[src/rtl/partition_sweep_ctrl.sv]
// partition_sweep_ctrl
//   Exhaustive truth-table sweep of an approximate combinational partition
//   against its exact counterpart. Every input vector 0..2^N_IN-1 is driven
//   on pi in ascending order. After a settle window both partition outputs are
//   sampled, the approximate word is offered as a valid/ready record, and the
//   error metrics are accumulated once per accepted vector.
//
// Ports
//   clk, rst          clock; synchronous active-high reset
//   start, abort      begin a sweep (IDLE only); cancel a sweep (highest priority)
//   pi                input vector driven to both partitions
//   po_approx/exact   partition outputs
//   rec_valid/ready   record handshake; rec_idx / rec_data carry the vector and sample
//   busy, done        sweep in progress; one-cycle completion pulse
//   aborted           one-cycle cancellation pulse
//   mismatch_cnt      vectors whose outputs differ
//   hamming_sum       total differing output bits
//   max_abs_err       largest |approx - exact|
module partition_sweep_ctrl #(
  parameter int unsigned N_IN       = 7,
  parameter int unsigned N_OUT      = 4,
  parameter int unsigned SETTLE_CYC = 1
) (
  input  logic                                clk,
  input  logic                                rst,
  input  logic                                start,
  input  logic                                abort,
  output logic [N_IN-1:0]                     pi,
  input  logic [N_OUT-1:0]                    po_approx,
  input  logic [N_OUT-1:0]                    po_exact,
  output logic                                rec_valid,
  input  logic                                rec_ready,
  output logic [N_IN-1:0]                     rec_idx,
  output logic [N_OUT-1:0]                    rec_data,
  output logic                                busy,
  output logic                                done,
  output logic                                aborted,
  output logic [N_IN:0]                       mismatch_cnt,
  output logic [N_IN+$clog2(N_OUT+1)-1:0]     hamming_sum,
  output logic [N_OUT-1:0]                    max_abs_err
);

  localparam int unsigned HdW = $clog2(N_OUT + 1);
  localparam int unsigned HsW = N_IN + HdW;
  localparam int unsigned MmW = N_IN + 1;
  // With no settle window the partition is observed live in the single cycle
  // pi is held; pi stays constant for the whole SAMPLE stay, so the record
  // remains stable under back-pressure.
  localparam bit LiveSample = (SETTLE_CYC == 0);
  localparam logic [3:0] CntLoad = LiveSample ? 4'd0 : 4'(SETTLE_CYC - 1);
  localparam logic [N_IN-1:0] PiOne = N_IN'(1);

  typedef enum logic [1:0] {StIdle, StSettle, StSample, StDone} state_e;

  state_e            state_q, state_d;
  logic [3:0]        cnt_q, cnt_d;
  logic [N_IN-1:0]   pi_q, pi_d;
  logic [N_IN-1:0]   rec_idx_q, rec_idx_d;
  logic [N_OUT-1:0]  cap_a_q, cap_a_d;
  logic [N_OUT-1:0]  cap_e_q, cap_e_d;
  logic              rec_valid_q, rec_valid_d;
  logic              busy_q, busy_d;
  logic              done_q, done_d;
  logic              aborted_q, aborted_d;
  logic [MmW-1:0]    mm_q, mm_d;
  logic [HsW-1:0]    hs_q, hs_d;
  logic [N_OUT-1:0]  mx_q, mx_d;

  logic [N_OUT-1:0]  smp_a, smp_e, diff_bits, abs_err;
  logic [HdW-1:0]    hd;
  logic              last_vec;

  // Per-vector error terms from the sampled pair.
  always_comb begin
    smp_a     = LiveSample ? po_approx : cap_a_q;
    smp_e     = LiveSample ? po_exact  : cap_e_q;
    diff_bits = smp_a ^ smp_e;
    hd        = '0;
    for (int i = 0; i < N_OUT; i++) begin
      hd = hd + HdW'(diff_bits[i]);
    end
    // The magnitude of a difference of two N_OUT-bit values always fits in N_OUT bits.
    abs_err   = (smp_a >= smp_e) ? (smp_a - smp_e) : (smp_e - smp_a);
    last_vec  = &pi_q;
  end

  always_comb begin
    state_d     = state_q;
    cnt_d       = cnt_q;
    pi_d        = pi_q;
    rec_idx_d   = rec_idx_q;
    cap_a_d     = cap_a_q;
    cap_e_d     = cap_e_q;
    rec_valid_d = rec_valid_q;
    busy_d      = busy_q;
    done_d      = 1'b0;
    aborted_d   = 1'b0;
    mm_d        = mm_q;
    hs_d        = hs_q;
    mx_d        = mx_q;

    unique case (state_q)
      StIdle: begin
        if (start && !abort) begin
          mm_d   = '0;
          hs_d   = '0;
          mx_d   = '0;
          pi_d   = '0;
          busy_d = 1'b1;
          if (LiveSample) begin
            state_d     = StSample;
            rec_valid_d = 1'b1;
            rec_idx_d   = '0;
          end else begin
            state_d = StSettle;
            cnt_d   = CntLoad;
          end
        end
      end
      StSettle: begin
        if (cnt_q == 4'd0) begin
          state_d     = StSample;
          rec_valid_d = 1'b1;
          rec_idx_d   = pi_q;
          cap_a_d     = po_approx;
          cap_e_d     = po_exact;
        end else begin
          cnt_d = cnt_q - 4'd1;
        end
      end
      StSample: begin
        if (rec_ready) begin
          mm_d        = mm_q + MmW'(smp_a != smp_e);
          hs_d        = hs_q + HsW'(hd);
          mx_d        = (abs_err > mx_q) ? abs_err : mx_q;
          rec_valid_d = 1'b0;
          if (last_vec) begin
            state_d = StDone;
            busy_d  = 1'b0;
            done_d  = 1'b1;
          end else begin
            pi_d = pi_q + PiOne;
            if (LiveSample) begin
              rec_valid_d = 1'b1;
              rec_idx_d   = pi_q + PiOne;
            end else begin
              state_d = StSettle;
              cnt_d   = CntLoad;
            end
          end
        end
      end
      StDone: begin
        state_d = StIdle;
      end
      default: begin
        state_d = StIdle;
      end
    endcase

    // Abort overrides everything, including a same-cycle accept.
    if (abort && (state_q != StIdle)) begin
      state_d     = StIdle;
      rec_valid_d = 1'b0;
      busy_d      = 1'b0;
      done_d      = 1'b0;
      aborted_d   = 1'b1;
      mm_d        = mm_q;
      hs_d        = hs_q;
      mx_d        = mx_q;
    end
  end

  always_ff @(posedge clk) begin
    if (rst) begin
      state_q     <= StIdle;
      cnt_q       <= '0;
      pi_q        <= '0;
      rec_idx_q   <= '0;
      cap_a_q     <= '0;
      cap_e_q     <= '0;
      rec_valid_q <= 1'b0;
      busy_q      <= 1'b0;
      done_q      <= 1'b0;
      aborted_q   <= 1'b0;
      mm_q        <= '0;
      hs_q        <= '0;
      mx_q        <= '0;
    end else begin
      state_q     <= state_d;
      cnt_q       <= cnt_d;
      pi_q        <= pi_d;
      rec_idx_q   <= rec_idx_d;
      cap_a_q     <= cap_a_d;
      cap_e_q     <= cap_e_d;
      rec_valid_q <= rec_valid_d;
      busy_q      <= busy_d;
      done_q      <= done_d;
      aborted_q   <= aborted_d;
      mm_q        <= mm_d;
      hs_q        <= hs_d;
      mx_q        <= mx_d;
    end
  end

  assign pi           = pi_q;
  assign rec_valid    = rec_valid_q;
  assign rec_idx      = rec_idx_q;
  assign rec_data     = rec_valid_q ? smp_a : '0;
  assign busy         = busy_q;
  assign done         = done_q;
  assign aborted      = aborted_q;
  assign mismatch_cnt = mm_q;
  assign hamming_sum  = hs_q;
  assign max_abs_err  = mx_q;

endmodule
[config.mk]
export PLATFORM = ihp-sg13g2
export DESIGN_NAME = partition_sweep_ctrl
export DESIGN_NICKNAME = d
export VERILOG_FILES = /design/src/rtl/partition_sweep_ctrl.sv
export SDC_FILE = /design/constraint.sdc
export NUM_CORES = 1
export LEC_CHECK = 0
export BUFFER_PORTS_ARGS = -buffer_cell sg13g2_buf_4
export CORE_ASPECT_RATIO = 0.75
export CORE_MARGIN = 17
export CORE_UTILIZATION = 50
export DETAILED_ROUTE_END_ITERATION = 8
export GPL_TIMING_DRIVEN = 0
export PLACE_DENSITY = 0.76
export SLEW_MARGIN = 20
export SYNTH_ARGS = -nofsm -noshare
export SYNTH_HDL_FRONTEND = slang
export SYNTH_SLANG_ARGS = --single-unit
[constraint.sdc]
create_clock -name clk -period 2.39 [get_ports clk]
set_clock_uncertainty 0.1 [all_clocks]
set_input_delay 0.1195 -clock clk [delete_from_list [all_inputs] [get_ports clk]]
set_output_delay 0.1195 -clock clk [all_outputs]
set_load 0.05 [all_outputs]
After elaboration in Yosys (flattened, before gate mapping)

Index checks and enable logic that the tools add are counted.

Flip-flop bits (word level): 54
Input port bits: 13
Output and inout port bits: 44
Word-level logic and storage cells: 93

$add $sub $neg: 9
$lt $le $gt $ge: 2
Eq/ne operators: 11
Multiplexer cells: 34
Bitwise logic cells: 4
Reductions and logical operators: 20

Operators by type and width:

| cell                                                          | count |
|---|---|
| 4-bit 2-to-1 mux                                              | 8 |
| 7-bit 2-to-1 mux                                              | 3 |
| 10-bit 2-to-1 mux                                             | 2 |
| 10-bit one-hot mux with 2 select lines                        | 1 |
| 8-bit 2-to-1 mux                                              | 2 |
| 8-bit one-hot mux with 2 select lines                         | 1 |
| 2-bit != test, second input constant                          | 7 |
| 7-bit one-hot mux with 2 select lines                         | 1 |
| 4-bit one-hot mux with 3 select lines                         | 1 |
| 4-bit AND reduction                                           | 3 |
| 10-bit by 3-bit adder with 10-bit output                      | 1 |
| 5-bit AND reduction                                           | 2 |
| 8-bit by 1-bit adder with 8-bit output                        | 1 |
| 2-bit 2-to-1 mux                                              | 4 |
| 2-bit one-hot mux with 4 select lines                         | 1 |
| 4-bit one-hot mux with 2 select lines                         | 1 |
| 4-bit subtractor                                              | 2 |
| 7-bit by 1-bit adder with 7-bit output, second input constant | 1 |
| 1-bit 2-to-1 mux                                              | 7 |
| 7-bit AND reduction                                           | 1 |
| 3-bit AND reduction                                           | 2 |
| 2-bit nonzero test                                            | 3 |
| 2-bit == test, second input constant                          | 2 |
| 4-bit greater-or-equal comparator                             | 1 |
| 18 further kinds                                              | 22 |

Longest topological paths before layout

Gate-level depths: netlist of the first run.

Depth in word-level cells: 7
Depth in mapped cells: 11

Worst setup path before layout of the first run

No wires, ideal clock.

Path kind: register to register
Start point: register cap_e_q[0]
End point: register mx_q[0], in the netlist max_abs_err[0]
Setup time: 128 ps
Data arrival time: 1,578 ps
Slack: 584 ps
Stages on the path, launching flop included: 10
Period minus slack after synthesis: 1,806 ps
Cell sequence: dfrbpq_1 -> nor2b_1 -> a21oi_1 -> a221oi_1 -> mux2_1 -> o21ai_1 -> nand2_1 -> a221oi_1 -> or4_1 -> nand3_1

Longest elaborated chain between the ends: 5
Elaborated cells on any way between the ends: 10
Classes of those cells: 2 x add/sub; 2 x order compare; 1 x eq/ne; 4 x mux; 1 x reduce/logical

Ends and longest elaborated chain:

| item                                                                                          | RTL line | source |
|---|---|---|
| from (decl)                                                                                   | 60       | `logic [N_OUT-1:0] cap_e_q, cap_e_d;` |
| from (signal assigned)                                                                        | 195      | `cap_e_q <= cap_e_d;` |
| 4-bit subtractor or 4-bit greater-or-equal comparator (tied branches)                         | 83       | `abs_err = (smp_a >= smp_e) ? (smp_a - smp_e) : (smp_e - smp_a);` |
| 4-bit 2-to-1 mux *                                                                            | 83       |  |
| 4-bit greater-than comparator or 4-bit 2-to-1 mux (tied branches)                             | 135      | `mx_d = (abs_err > mx_q) ? abs_err : mx_q;` |
| 2-bit != test (no source line) or 4-bit 2-to-1 mux (tied branches)                            | -        |  |
| 5-bit AND reduction (no source line) or 4-bit one-hot mux with 2 select lines (tied branches) | -        |  |
| to (signal assigned)                                                                          | 202      | `mx_q <= mx_d;` |
| to (decl)                                                                                     | 67       | `logic [N_OUT-1:0] mx_q, mx_d;` |

Every way passes the cells marked *; elsewhere a longest branch is shown, timed or not. The select of a mux whose other input is x is not followed.
A chain may end at the register's enable or synchronous reset.

Worst setup path after layout of the first run

Start point: register cap_a_q[0]
End point: register mx_q[2], in the netlist max_abs_err[2]

Longest elaborated chain between the ends: 5
Elaborated cells on any way between the ends: 10
Classes of those cells: 2 x add/sub; 2 x order compare; 1 x eq/ne; 4 x mux; 1 x reduce/logical

Ends and longest elaborated chain:

| item                                                                                          | RTL line | source |
|---|---|---|
| from (decl)                                                                                   | 59       | `logic [N_OUT-1:0] cap_a_q, cap_a_d;` |
| from (signal assigned)                                                                        | 194      | `cap_a_q <= cap_a_d;` |
| 4-bit subtractor or 4-bit greater-or-equal comparator (tied branches)                         | 83       |  |
| 4-bit 2-to-1 mux *                                                                            | 83       |  |
| 4-bit greater-than comparator or 4-bit 2-to-1 mux (tied branches)                             | 135      |  |
| 2-bit != test (no source line) or 4-bit 2-to-1 mux (tied branches)                            | -        |  |
| 5-bit AND reduction (no source line) or 4-bit one-hot mux with 2 select lines (tied branches) | -        |  |

Marked as above.

==> reports/qor.yml, run 1 <==
ctsResizeCount: 0
crit_required_ns: 2.41
firstDrtPassIters: 4
r2r_end: "max_abs_err[2]$_SDFFE_PP0P_"
cts_max_path_buffers: 2
pwr-share-comb: 0.133
diodes: 0
dp_cells: 502
r2r_cells: 11
seqPwrFrac: 0.685
end_kind: "flop"
globalRoute.totalOverflow: 0
max-vdd-ir-drop_mv: 8.82
ys_seq_elements: 54
num-fill-cells: 536
antenna_found_initial: 0
totalWireLength_um: 11700
postPlaceCellArea_um2: 6970
clkTransAtPathRegs_ns: 0.05
drv_fanout: 0
die_h_um: 126
cts_buffers: 9
regToRegStartpoint: "cap_a_q[0]$_SDFFE_PP0P_"
crit_type: "flop to flop"
tritoncts: "built"
ant_nets: 0
cts_sinks: 54
avgSynthCellArea_um2: 15.0
synth_top_area_share: 0.466
io_buffers: 56
start_util: 0.534
nets: 539
fmaxAchievable_ghz: 0.455
yosys_warnings: 1
fp-row-count: 23
num_vias: 2988
grt_pass1_wl_um: 18900
layout_setup_ws_ns: 0.191
finalCritPeriodShare: 0.920
worstSetupStartpointType: "flop"
fin_cells: 526
seq_area_um2: 2650
p_int_mw: 1.49
hp-class: "primary input to flop"
drt_iter0_drc: 291
die_w_um: 157
crit_path_end: "max_abs_err[2]$_SDFFE_PP0P_"
coreArea_um2: 10600
grt_setup_unrepaired: "false"
tightestPinTransition_ns: 0.371
hpwl_um: 9330
synth_area_leaders: "dfrbpq_1, nor2_1, a21oi_1"
h-tree-depth: 3
fin_setup_tns_ns: 0
relSlewSlack: 0.852
synth_area_um2: 5680
final-setup-viol-count: 0
netSwitchingFraction: 0.194
ys_seq_area_frac: 0.466
detail_route.wl_per_cell_um: 22.2
crit_arrival_ns: 2.22
root_buffer: "buf_4"
final_max_slew_viol_count: 0
synthCells: 380
n_tap_cell: 0
power_mw: 1.85
yosys.cell_types.count: 33
clkLatencyLatePin_ns: 0.25
switching_power_mw: 0.357
synth_top_area_cell: "dfrbpq_1"
area_growth_syn_to_layout_pct: 28.3
grt_pass1_vias: 2957
layout_min_cycle_time_ns: 2.20
grt_max_degree: 9
ff2ff_setup_slack_ns: 0.19
status: "complete, no violations"
critPathLaunch: "cap_a_q[0]$_SDFFE_PP0P_"
grt_usage: 0.0828
power_density_nw_per_um2: 253
num_io_pins: 57
multi_input_area_um2: 2760
leakagePower_nw: 249
drive_gt1_frac: 0.144
pre_cts_ws_ns: 0.213
drc: 0
via_per_inst: 5.68
yosys_most_used_dff: "dfrbpq_1"
place_congestion: 0.498
finalHoldViolations: 0
critPathMaxFanout: 8
die_area_um2: 19800
maxCapViolCount: 0
power.share.clock: 0.182
final_area_um2: 7290
-- registers in the layout, indices dropped and copies added, names as in the netlist --
name and count:
rec_valid 1, max_abs_err 4, cap_a_q 4, rec_idx 7
cnt_q 4, done 1, hamming_sum 10, busy 1
cap_e_q 4, pi 7, state_q 2, aborted 1
mismatch_cnt 8
-- power groups by stage --
stage	registers, mW	clock network [mW]	logic (mW)
after floorplan	1.29	0	0.154
final	1.26	0.336	0.246
after CTS	1.26	0.349	0.239
after detailed placement	1.28	0	0.228
after global placement	1.28	0	0.215
after global routing	1.27	0.381	0.269
-- worst max-delay path, stage by stage (launching register included) --
cell      delay (ns)
dfrbpq_1        0.19
buf_8           0.08
buf_1           0.14
nor2b_1         0.17
a21oi_1         0.10
a221oi_1        0.22
mux2_1          0.22
o21ai_1         0.12
nand2_1         0.09
a221oi_1        0.36
or4_1           0.20
nand3_1         0.08
-- logic make-up (layout without fill, tap and decap cells) --
kind of cell | count (synthesis) | after routing | synth area share
xor gates and xnor gates | 20 | 20 | 0.0511
buffers and inverters | 32 | 125 | 0.0473
other | 1 | 54 | 0.00128
AOI/OAI and AO/OA | 88 | 88 | 0.150
muxes | 3 | 3 | 0.00958
and+or+nand+nor | 182 | 182 | 0.275
DFF | 54 | 54 | 0.466
-- synth_stat cells (10+ instances only) --
library cell,n
nand2_1,45
a21oi_1,42
inv_1,15
a22oi_1,11
xor2_1,10
nor3_1,15
o21ai_1,27
dfrbpq_1,54
nand3_1,11
nor2b_1,11
xnor2_1,10
and2_1,10
nor2_1,55
nand2b_1,11
-- cell type report --
class	instances	share of cell area
sequential	54	0.363
inverter	15	0.0112
clock inverter	2	0.00149
tie	54	0.0537
multi-input combinational	293	0.379
buffer	17	0.0256
timing repair buffer	82	0.149
clock buffer	9	0.0179
-- cells in the final DEF, fill, tap and decap left out, types with 2 or more instances in the layout --
master	n
xor2_1	10
nand3_1	11
xnor2_1	10
nor2b_1	11
tiehi	54
mux2_1	3
o21ai_1	27
nand2_1	45
buf_2	4
a22oi_1	11
and4_1	3
and2_1	10
nor2_1	55
nand3b_1	4
dlygate4sd3_1	9
or4_1	3
inv_1	17
a221oi_1	3
or2_1	2
and3_1	4
buf_1	26
or3_1	2
dfrbpq_1	54
nand4_1	3
buf_4	66
a21o_1	4
a21oi_1	42
nor3_1	15
buf_8	3
nand2b_1	11
-- routing by layer --
metal / global-route usage / wire (um) / share of wire / vias up
Metal1: - / - / - / 1568
Metal2: 0.203 / 5970 / 0.51 / 1325
Metal5: 0 / 0 / 0 / -
Metal4: 0.000456 / 529 / 0.045 / 0
Metal3: 0.135 / 5200 / 0.44 / 95
-- metrics by stage --
stage               hold slack, ns  utilization
floorplan                    0.122            -
global placement             0.166        0.647
detailed placement           0.184        0.655
CTS                         0.0129        0.683
global route                0.0117        0.685
finish                      0.0271        0.685
-- timing repair --
item / 4_1_cts / 5_1_grt
setup buffers: 0 / 4
endpoints found under the setup margin: 0 / 3
hold buffers: 9 / 0
endpoints found under the hold margin: 9 / 0
-- worst min-delay path by stage --
stage / startpoint / end / slack (ns) / cells after the start
global route: rec_ready / state_q[1]$_SDFFE_PP0P_ / 0.01 / 3
finish: rec_ready / state_q[1]$_SDFFE_PP0P_ / 0.03 / 3
floorplan: abort / aborted$_SDFF_PP0_ / 0.12 / 2
detailed placement: cnt_q[3]$_SDFFE_PP0P_ / cnt_q[3]$_SDFFE_PP0P_ / 0.18 / 2
CTS: rec_ready / state_q[1]$_SDFFE_PP0P_ / 0.01 / 3
global placement: cnt_q[3]$_SDFFE_PP0P_ / cnt_q[3]$_SDFFE_PP0P_ / 0.17 / 2
Power figures use the tool's default switching activity.
==> run 2, diff against run 1 <==
==> constraint.sdc (replaced) <==
create_clock -name clk -period 2.75 [get_ports clk]
set_clock_uncertainty 0.1 [all_clocks]
set_input_delay 0.1375 -clock clk [delete_from_list [all_inputs] [get_ports clk]]
set_output_delay 0.1375 -clock clk [all_outputs]
set_load 0.05 [all_outputs]
==> reports/qor.yml, run 2 (synthesis results as in run 1) <==
grt_setup_unrepaired: "false"
root_buffer: "buf_4"
clkLatencyLatePin_ns: 0.24
totalWireLength_um: 11700
r2r_cells: 12
globalRoute.totalOverflow: 0
drc: 0
fp-row-count: 23
post-cts-setup-buffers: 0
via_per_inst: 5.68
netSwitchingFraction: 0.192
grt_pass1_wl_um: 18900
fmaxAchievable_ghz: 0.444
hold_depth: 3
max-vdd-ir-drop_mv: 7.38
maxCapViolCount: 0
pwr-share-comb: 0.132
finalHoldViolations: 0
regToRegStartpoint: "cap_a_q[0]$_SDFFE_PP0P_"
r2r_end: "hamming_sum[7]$_SDFFE_PP0P_"
drv_fanout: 0
hold_start: "rec_ready"
grt_pass1_vias: 2957
num_io_pins: 57
drive_gt1_frac: 0.146
postPlaceCellArea_um2: 6970
die_h_um: 126
critPathMaxFanout: 8
final_area_um2: 7260
grt_max_degree: 9
hpwl_um: 9330
power.share.clock: 0.181
ant_nets: 0
final_max_slew_viol_count: 0
cts_sinks: 54
firstDrtPassIters: 4
ctsResizeCount: 0
power_mw: 1.60
relSlewSlack: 0.856
p_int_mw: 1.29
finalCritPeriodShare: 0.820
holdPathEnd: "state_q[1]$_SDFFE_PP0P_"
layout_common_cells: "buf_4, nor2_1, dfrbpq_1, tiehi, nand2_1"
status: "complete, no violations"
clkTransAtPathRegs_ns: 0.05
pre_cts_ws_ns: 0.573
ff2ff_setup_slack_ns: 0.50
nets: 535
io_buffers: 56
seqPwrFrac: 0.688
hp-class: "primary input to flop"
detail_route.wl_per_cell_um: 22.3
crit_required_ns: 2.76
crit_type: "flop to flop"
die_w_um: 157
worstSetupStartpointType: "flop"
num_vias: 2964
tritoncts: "built"
leakagePower_nw: 252
n_tap_cell: 0
switching_power_mw: 0.307
antenna_found_initial: 0
diodes: 0
largest_register_ffs: 10
mostFrequentLayoutCell: "buf_4"
worst_hold_slack_ns: 0.0511
cts_max_path_buffers: 2
area_growth_syn_to_layout_pct: 27.8
power_density_nw_per_um2: 220
tightestPinTransition_ns: 0.360
start_util: 0.534
die_area_um2: 19800
coreArea_um2: 10600
layout_min_cycle_time_ns: 2.25
fin_setup_tns_ns: 0
grt_usage: 0.0828
layout_setup_ws_ns: 0.496
drt_iter0_drc: 248
cts_buffers: 9
h-tree-depth: 3
final-setup-viol-count: 0
crit_arrival_ns: 2.27
place_congestion: 0.498
end_kind: "flop"
-- run 2: cell types whose count changed in the layout (fill, tap and decap cells not counted), sizes merged --
cell,previous run,this run
buf,99,95
-- run 2: what timing repair did --
| item | in CTS | in global routing |
|---|---|---|
| hold buffers | 9 | 0 |
| endpoints found under the hold margin | 9 | 0 |
| endpoints found under the setup margin | 0 | 0 |
-- run 2: area by class of cell --
class | instances | area [um2]
inverters | 15 | 81.6
tie cells | 54 | 392
flip-flops and latches | 54 | 2650
clock buffers | 9 | 131
clock inverters | 2 | 10.9
repair buffers | 78 | 1050
plain buffers | 17 | 187
multi-input cells | 293 | 2760
fillers | 535 | 3380
-- run 2: worst max-delay path by stage --
stage,startpoint,end,slack [ns],cells after the start
2_1_floorplan,cap_e_q[0]$_SDFFE_PP0P_,max_abs_err[0]$_SDFFE_PP0P_,0.94,9
5_1_grt,cap_a_q[0]$_SDFFE_PP0P_,hamming_sum[7]$_SDFFE_PP0P_,0.31,12
3_5_place_dp,cap_a_q[0]$_SDFFE_PP0P_,hamming_sum[7]$_SDFFE_PP0P_,0.57,12
6_report,cap_a_q[0]$_SDFFE_PP0P_,hamming_sum[7]$_SDFFE_PP0P_,0.50,12
4_1_cts,cap_a_q[0]$_SDFFE_PP0P_,hamming_sum[7]$_SDFFE_PP0P_,0.53,12
3_3_place_gp,cap_e_q[0]$_SDFFE_PP0P_,max_abs_err[0]$_SDFFE_PP0P_,0.74,9
-- run 2: power by group through the flow --
| stage | clock network [mW] | registers (mW) | logic, mW |
|---|---|---|---|
| after floorplan | 0 | 1.12 | 0.133 |
| after global placement | 0 | 1.11 | 0.187 |
| after detailed placement | 0 | 1.11 | 0.198 |
| after CTS | 0.303 | 1.10 | 0.207 |
| after global routing | 0.331 | 1.10 | 0.231 |
| final | 0.289 | 1.10 | 0.210 |
-- run 2: metal layers --
metal   track usage  wire length (um)  up-vias
Metal1            -                 -     1561
Metal2        0.203              5940     1310
Metal3        0.135              5240       93
Metal4     0.000456               471        0
Metal5            0                 0        -
-- run 2: through the flow --
step	util	instances
floorplan	-	433
finish	0.683	522
detailed placement	0.655	502
global route	0.683	522
CTS	0.683	522
global placement	0.647	489
-- run 2: worst max-delay path, cell delays in order (launching register included) --
cell	delay, ns
dfrbpq_1	0.19
buf_8	0.07
buf_1	0.16
xor2_1	0.36
nand3_1	0.19
o21ai_1	0.21
a21oi_2	0.12
nor4_2	0.19
and2_1	0.16
buf_8	0.08
and3_1	0.12
nand3b_1	0.09
a21oi_1	0.09
==> run 3, diff against run 2 <==
--- a/config.mk
+++ b/config.mk
@@ -11,7 +11,7 @@
 export CORE_UTILIZATION = 50
 export DETAILED_ROUTE_END_ITERATION = 8
 export GPL_TIMING_DRIVEN = 0
-export PLACE_DENSITY = 0.76
+export PLACE_DENSITY = 0.79
 export SLEW_MARGIN = 20
 export SYNTH_ARGS = -nofsm -noshare
 export SYNTH_HDL_FRONTEND = slang
==> constraint.sdc (replaced) <==
create_clock -name clk -period 1.9 [get_ports clk]
set_clock_uncertainty 0.1 [all_clocks]
set_input_delay 0.095 -clock clk [delete_from_list [all_inputs] [get_ports clk]]
set_output_delay 0.095 -clock clk [all_outputs]
set_load 0.05 [all_outputs]
==> reports/qor.yml, run 3 (synthesis results as in run 1) <==
status: "finished, violations left"
violations: "setup timing"
largest_register_ffs: 10
mostFrequentLayoutCell: "buf_1"
antenna_found_initial: 0
fmaxAchievable_ghz: 0.500
leakagePower_nw: 229
critPathMaxFanout: 6
coreArea_um2: 10600
path_cells: "buf_8 -> xor2_1 -> buf_1 -> buf_1 -> nand2_2 -> a22oi_1 -> buf_2 -> a21oi_2 -> nor4_2 -> and2_1 -> buf_8 -> and3_1 -> nand3b_1 -> a21oi_2"
fin_cells: 584
worstSetupStartpointType: "flop"
relSlewSlack: 0.882
die_h_um: 126
start_util: 0.534
final_core_util: 0.736
hp-class: "primary input to flop"
h-tree-depth: 3
seq_area_um2: 2660
crit_type: "flop to flop"
ant_nets: 0
cts_max_path_buffers: 2
grt_pass1_wl_um: 20100
hpwl_um: 9150
final-setup-viol-count: 7
cts_sinks: 54
num_io_pins: 57
io_buffers: 56
clkLatencyLatePin_ns: 0.23
die_area_um2: 19800
grt_pass1_vias: 3207
detail_route.wl_per_cell_um: 22.2
firstDrtPassIters: 4
area_growth_syn_to_layout_pct: 37.8
layout_common_cells: "buf_1, buf_4, tiehi"
max_stage_delay_ns: 0.20
final_max_slew_viol_count: 0
grt_usage: 0.0878
dp_cells: 502
max-vdd-ir-drop_mv: 3.57
n_tap_cell: 0
fp-row-count: 23
diodes: 0
maxCapViolCount: 0
place_congestion: 0.496
layout_setup_ws_ns: -0.0992
root_buffer: "buf_4"
num-fill-cells: 483
clkTransAtPathRegs_ns: 0.05
pre_cts_ws_ns: -0.328
totalWireLength_um: 13000
tightestPinTransition_ns: 0.296
finalHoldViolations: 0
end_kind: "flop"
slowest_stage: "dfrbpq_2"
crit_arrival_ns: 2.00
drt_iter0_drc: 285
grt_setup_unrepaired: "true"
die_w_um: 157
layout_min_cycle_time_ns: 2.00
tritoncts: "built"
cts_buffers: 9
drv_fanout: 0
num_vias: 3307
grt_max_degree: 9
via_per_inst: 5.66
globalRoute.totalOverflow: 0
finalCritPeriodShare: 1.05
drc: 0
multi_input_area_um2: 2810
power_density_nw_per_um2: 304
drive_gt1_frac: 0.178
power_mw: 2.38
crit_required_ns: 1.91
nets: 597
==> run 3: cell count changes in the layout (fill, tap and decap cells not counted), sizes merged <==
cell         delta
dlygate4sd3     +1
buf            +61
==> run 3: per-stage QoR <==
stage          setup TNS [ns]  area (um2)  hold slack, ns
6_report               -0.298        7830          0.0408
5_1_grt                 -1.30        7830          0.0232
4_1_cts                     0        7650          0.0257
3_5_place_dp            -3.05        6970           0.168
3_3_place_gp           -0.359        6880           0.168
2_1_floorplan               0        6070          0.0979
==> run 3: final timing paths <==
| kind | depth (start not counted) | slack [ns] | start | endpoint |
|---|---|---|---|---|
| setup reg to reg | 14 | -0.1 | cap_a_q[0]$_SDFFE_PP0P_ | hamming_sum[7]$_SDFFE_PP0P_ |
| setup / recovery | 14 | -0.1 | cap_a_q[0]$_SDFFE_PP0P_ | hamming_sum[7]$_SDFFE_PP0P_ |
| hold / removal | 3 | 0.04 | rst | pi[6]$_SDFFE_PP0P_ |
| hold reg to reg | 2 | 0.19 | cnt_q[3]$_SDFFE_PP0P_ | cnt_q[3]$_SDFFE_PP0P_ |
==> run 3: metal layers <==
metal,wire length [um],vias to the layer above,share of wire,GRT usage
Metal1,-,1689,-,-
Metal2,6680,1487,0.52,0.218
Metal3,5520,126,0.43,0.137
Metal4,722,5,0.056,0.00456
Metal5,43,-,0.0033,0
==> run 3: critical path: cells and delay by family, from the launching register on <==
kind                      cells  cell delay (ns)
DFF                           1             0.20
and+or+nand+nor               5             0.64
buffers and inverters         5             0.48
AOI/OAI and AO/OA             3             0.27
xor gates and xnor gates      1             0.18
==> run 3: what timing repair did <==
item,CTS,global route
endpoints found under the hold margin,10,0
resized for setup,13,22
hold buffers,10,0
endpoints found under the setup margin,14,18
setup buffers,50,22
pin swaps,11,23
==> run 3: layout make-up <==
type / count / area share
clock buffers: 9 / 0.0167
inverters: 15 / 0.0104
flip-flops and latches: 54 / 0.339
multi-input cells: 293 / 0.359
repair buffers: 143 / 0.207
clock inverters: 2 / 0.00139
plain buffers: 14 / 0.0160
tie cells: 54 / 0.0500
==> run 3: report_power, final <==
group / switching [mW] / internal, mW / total, mW
Sequential: 0.0219 / 1.57 / 1.59
Combinational: 0.206 / 0.161 / 0.367
Clock: 0.243 / 0.178 / 0.421
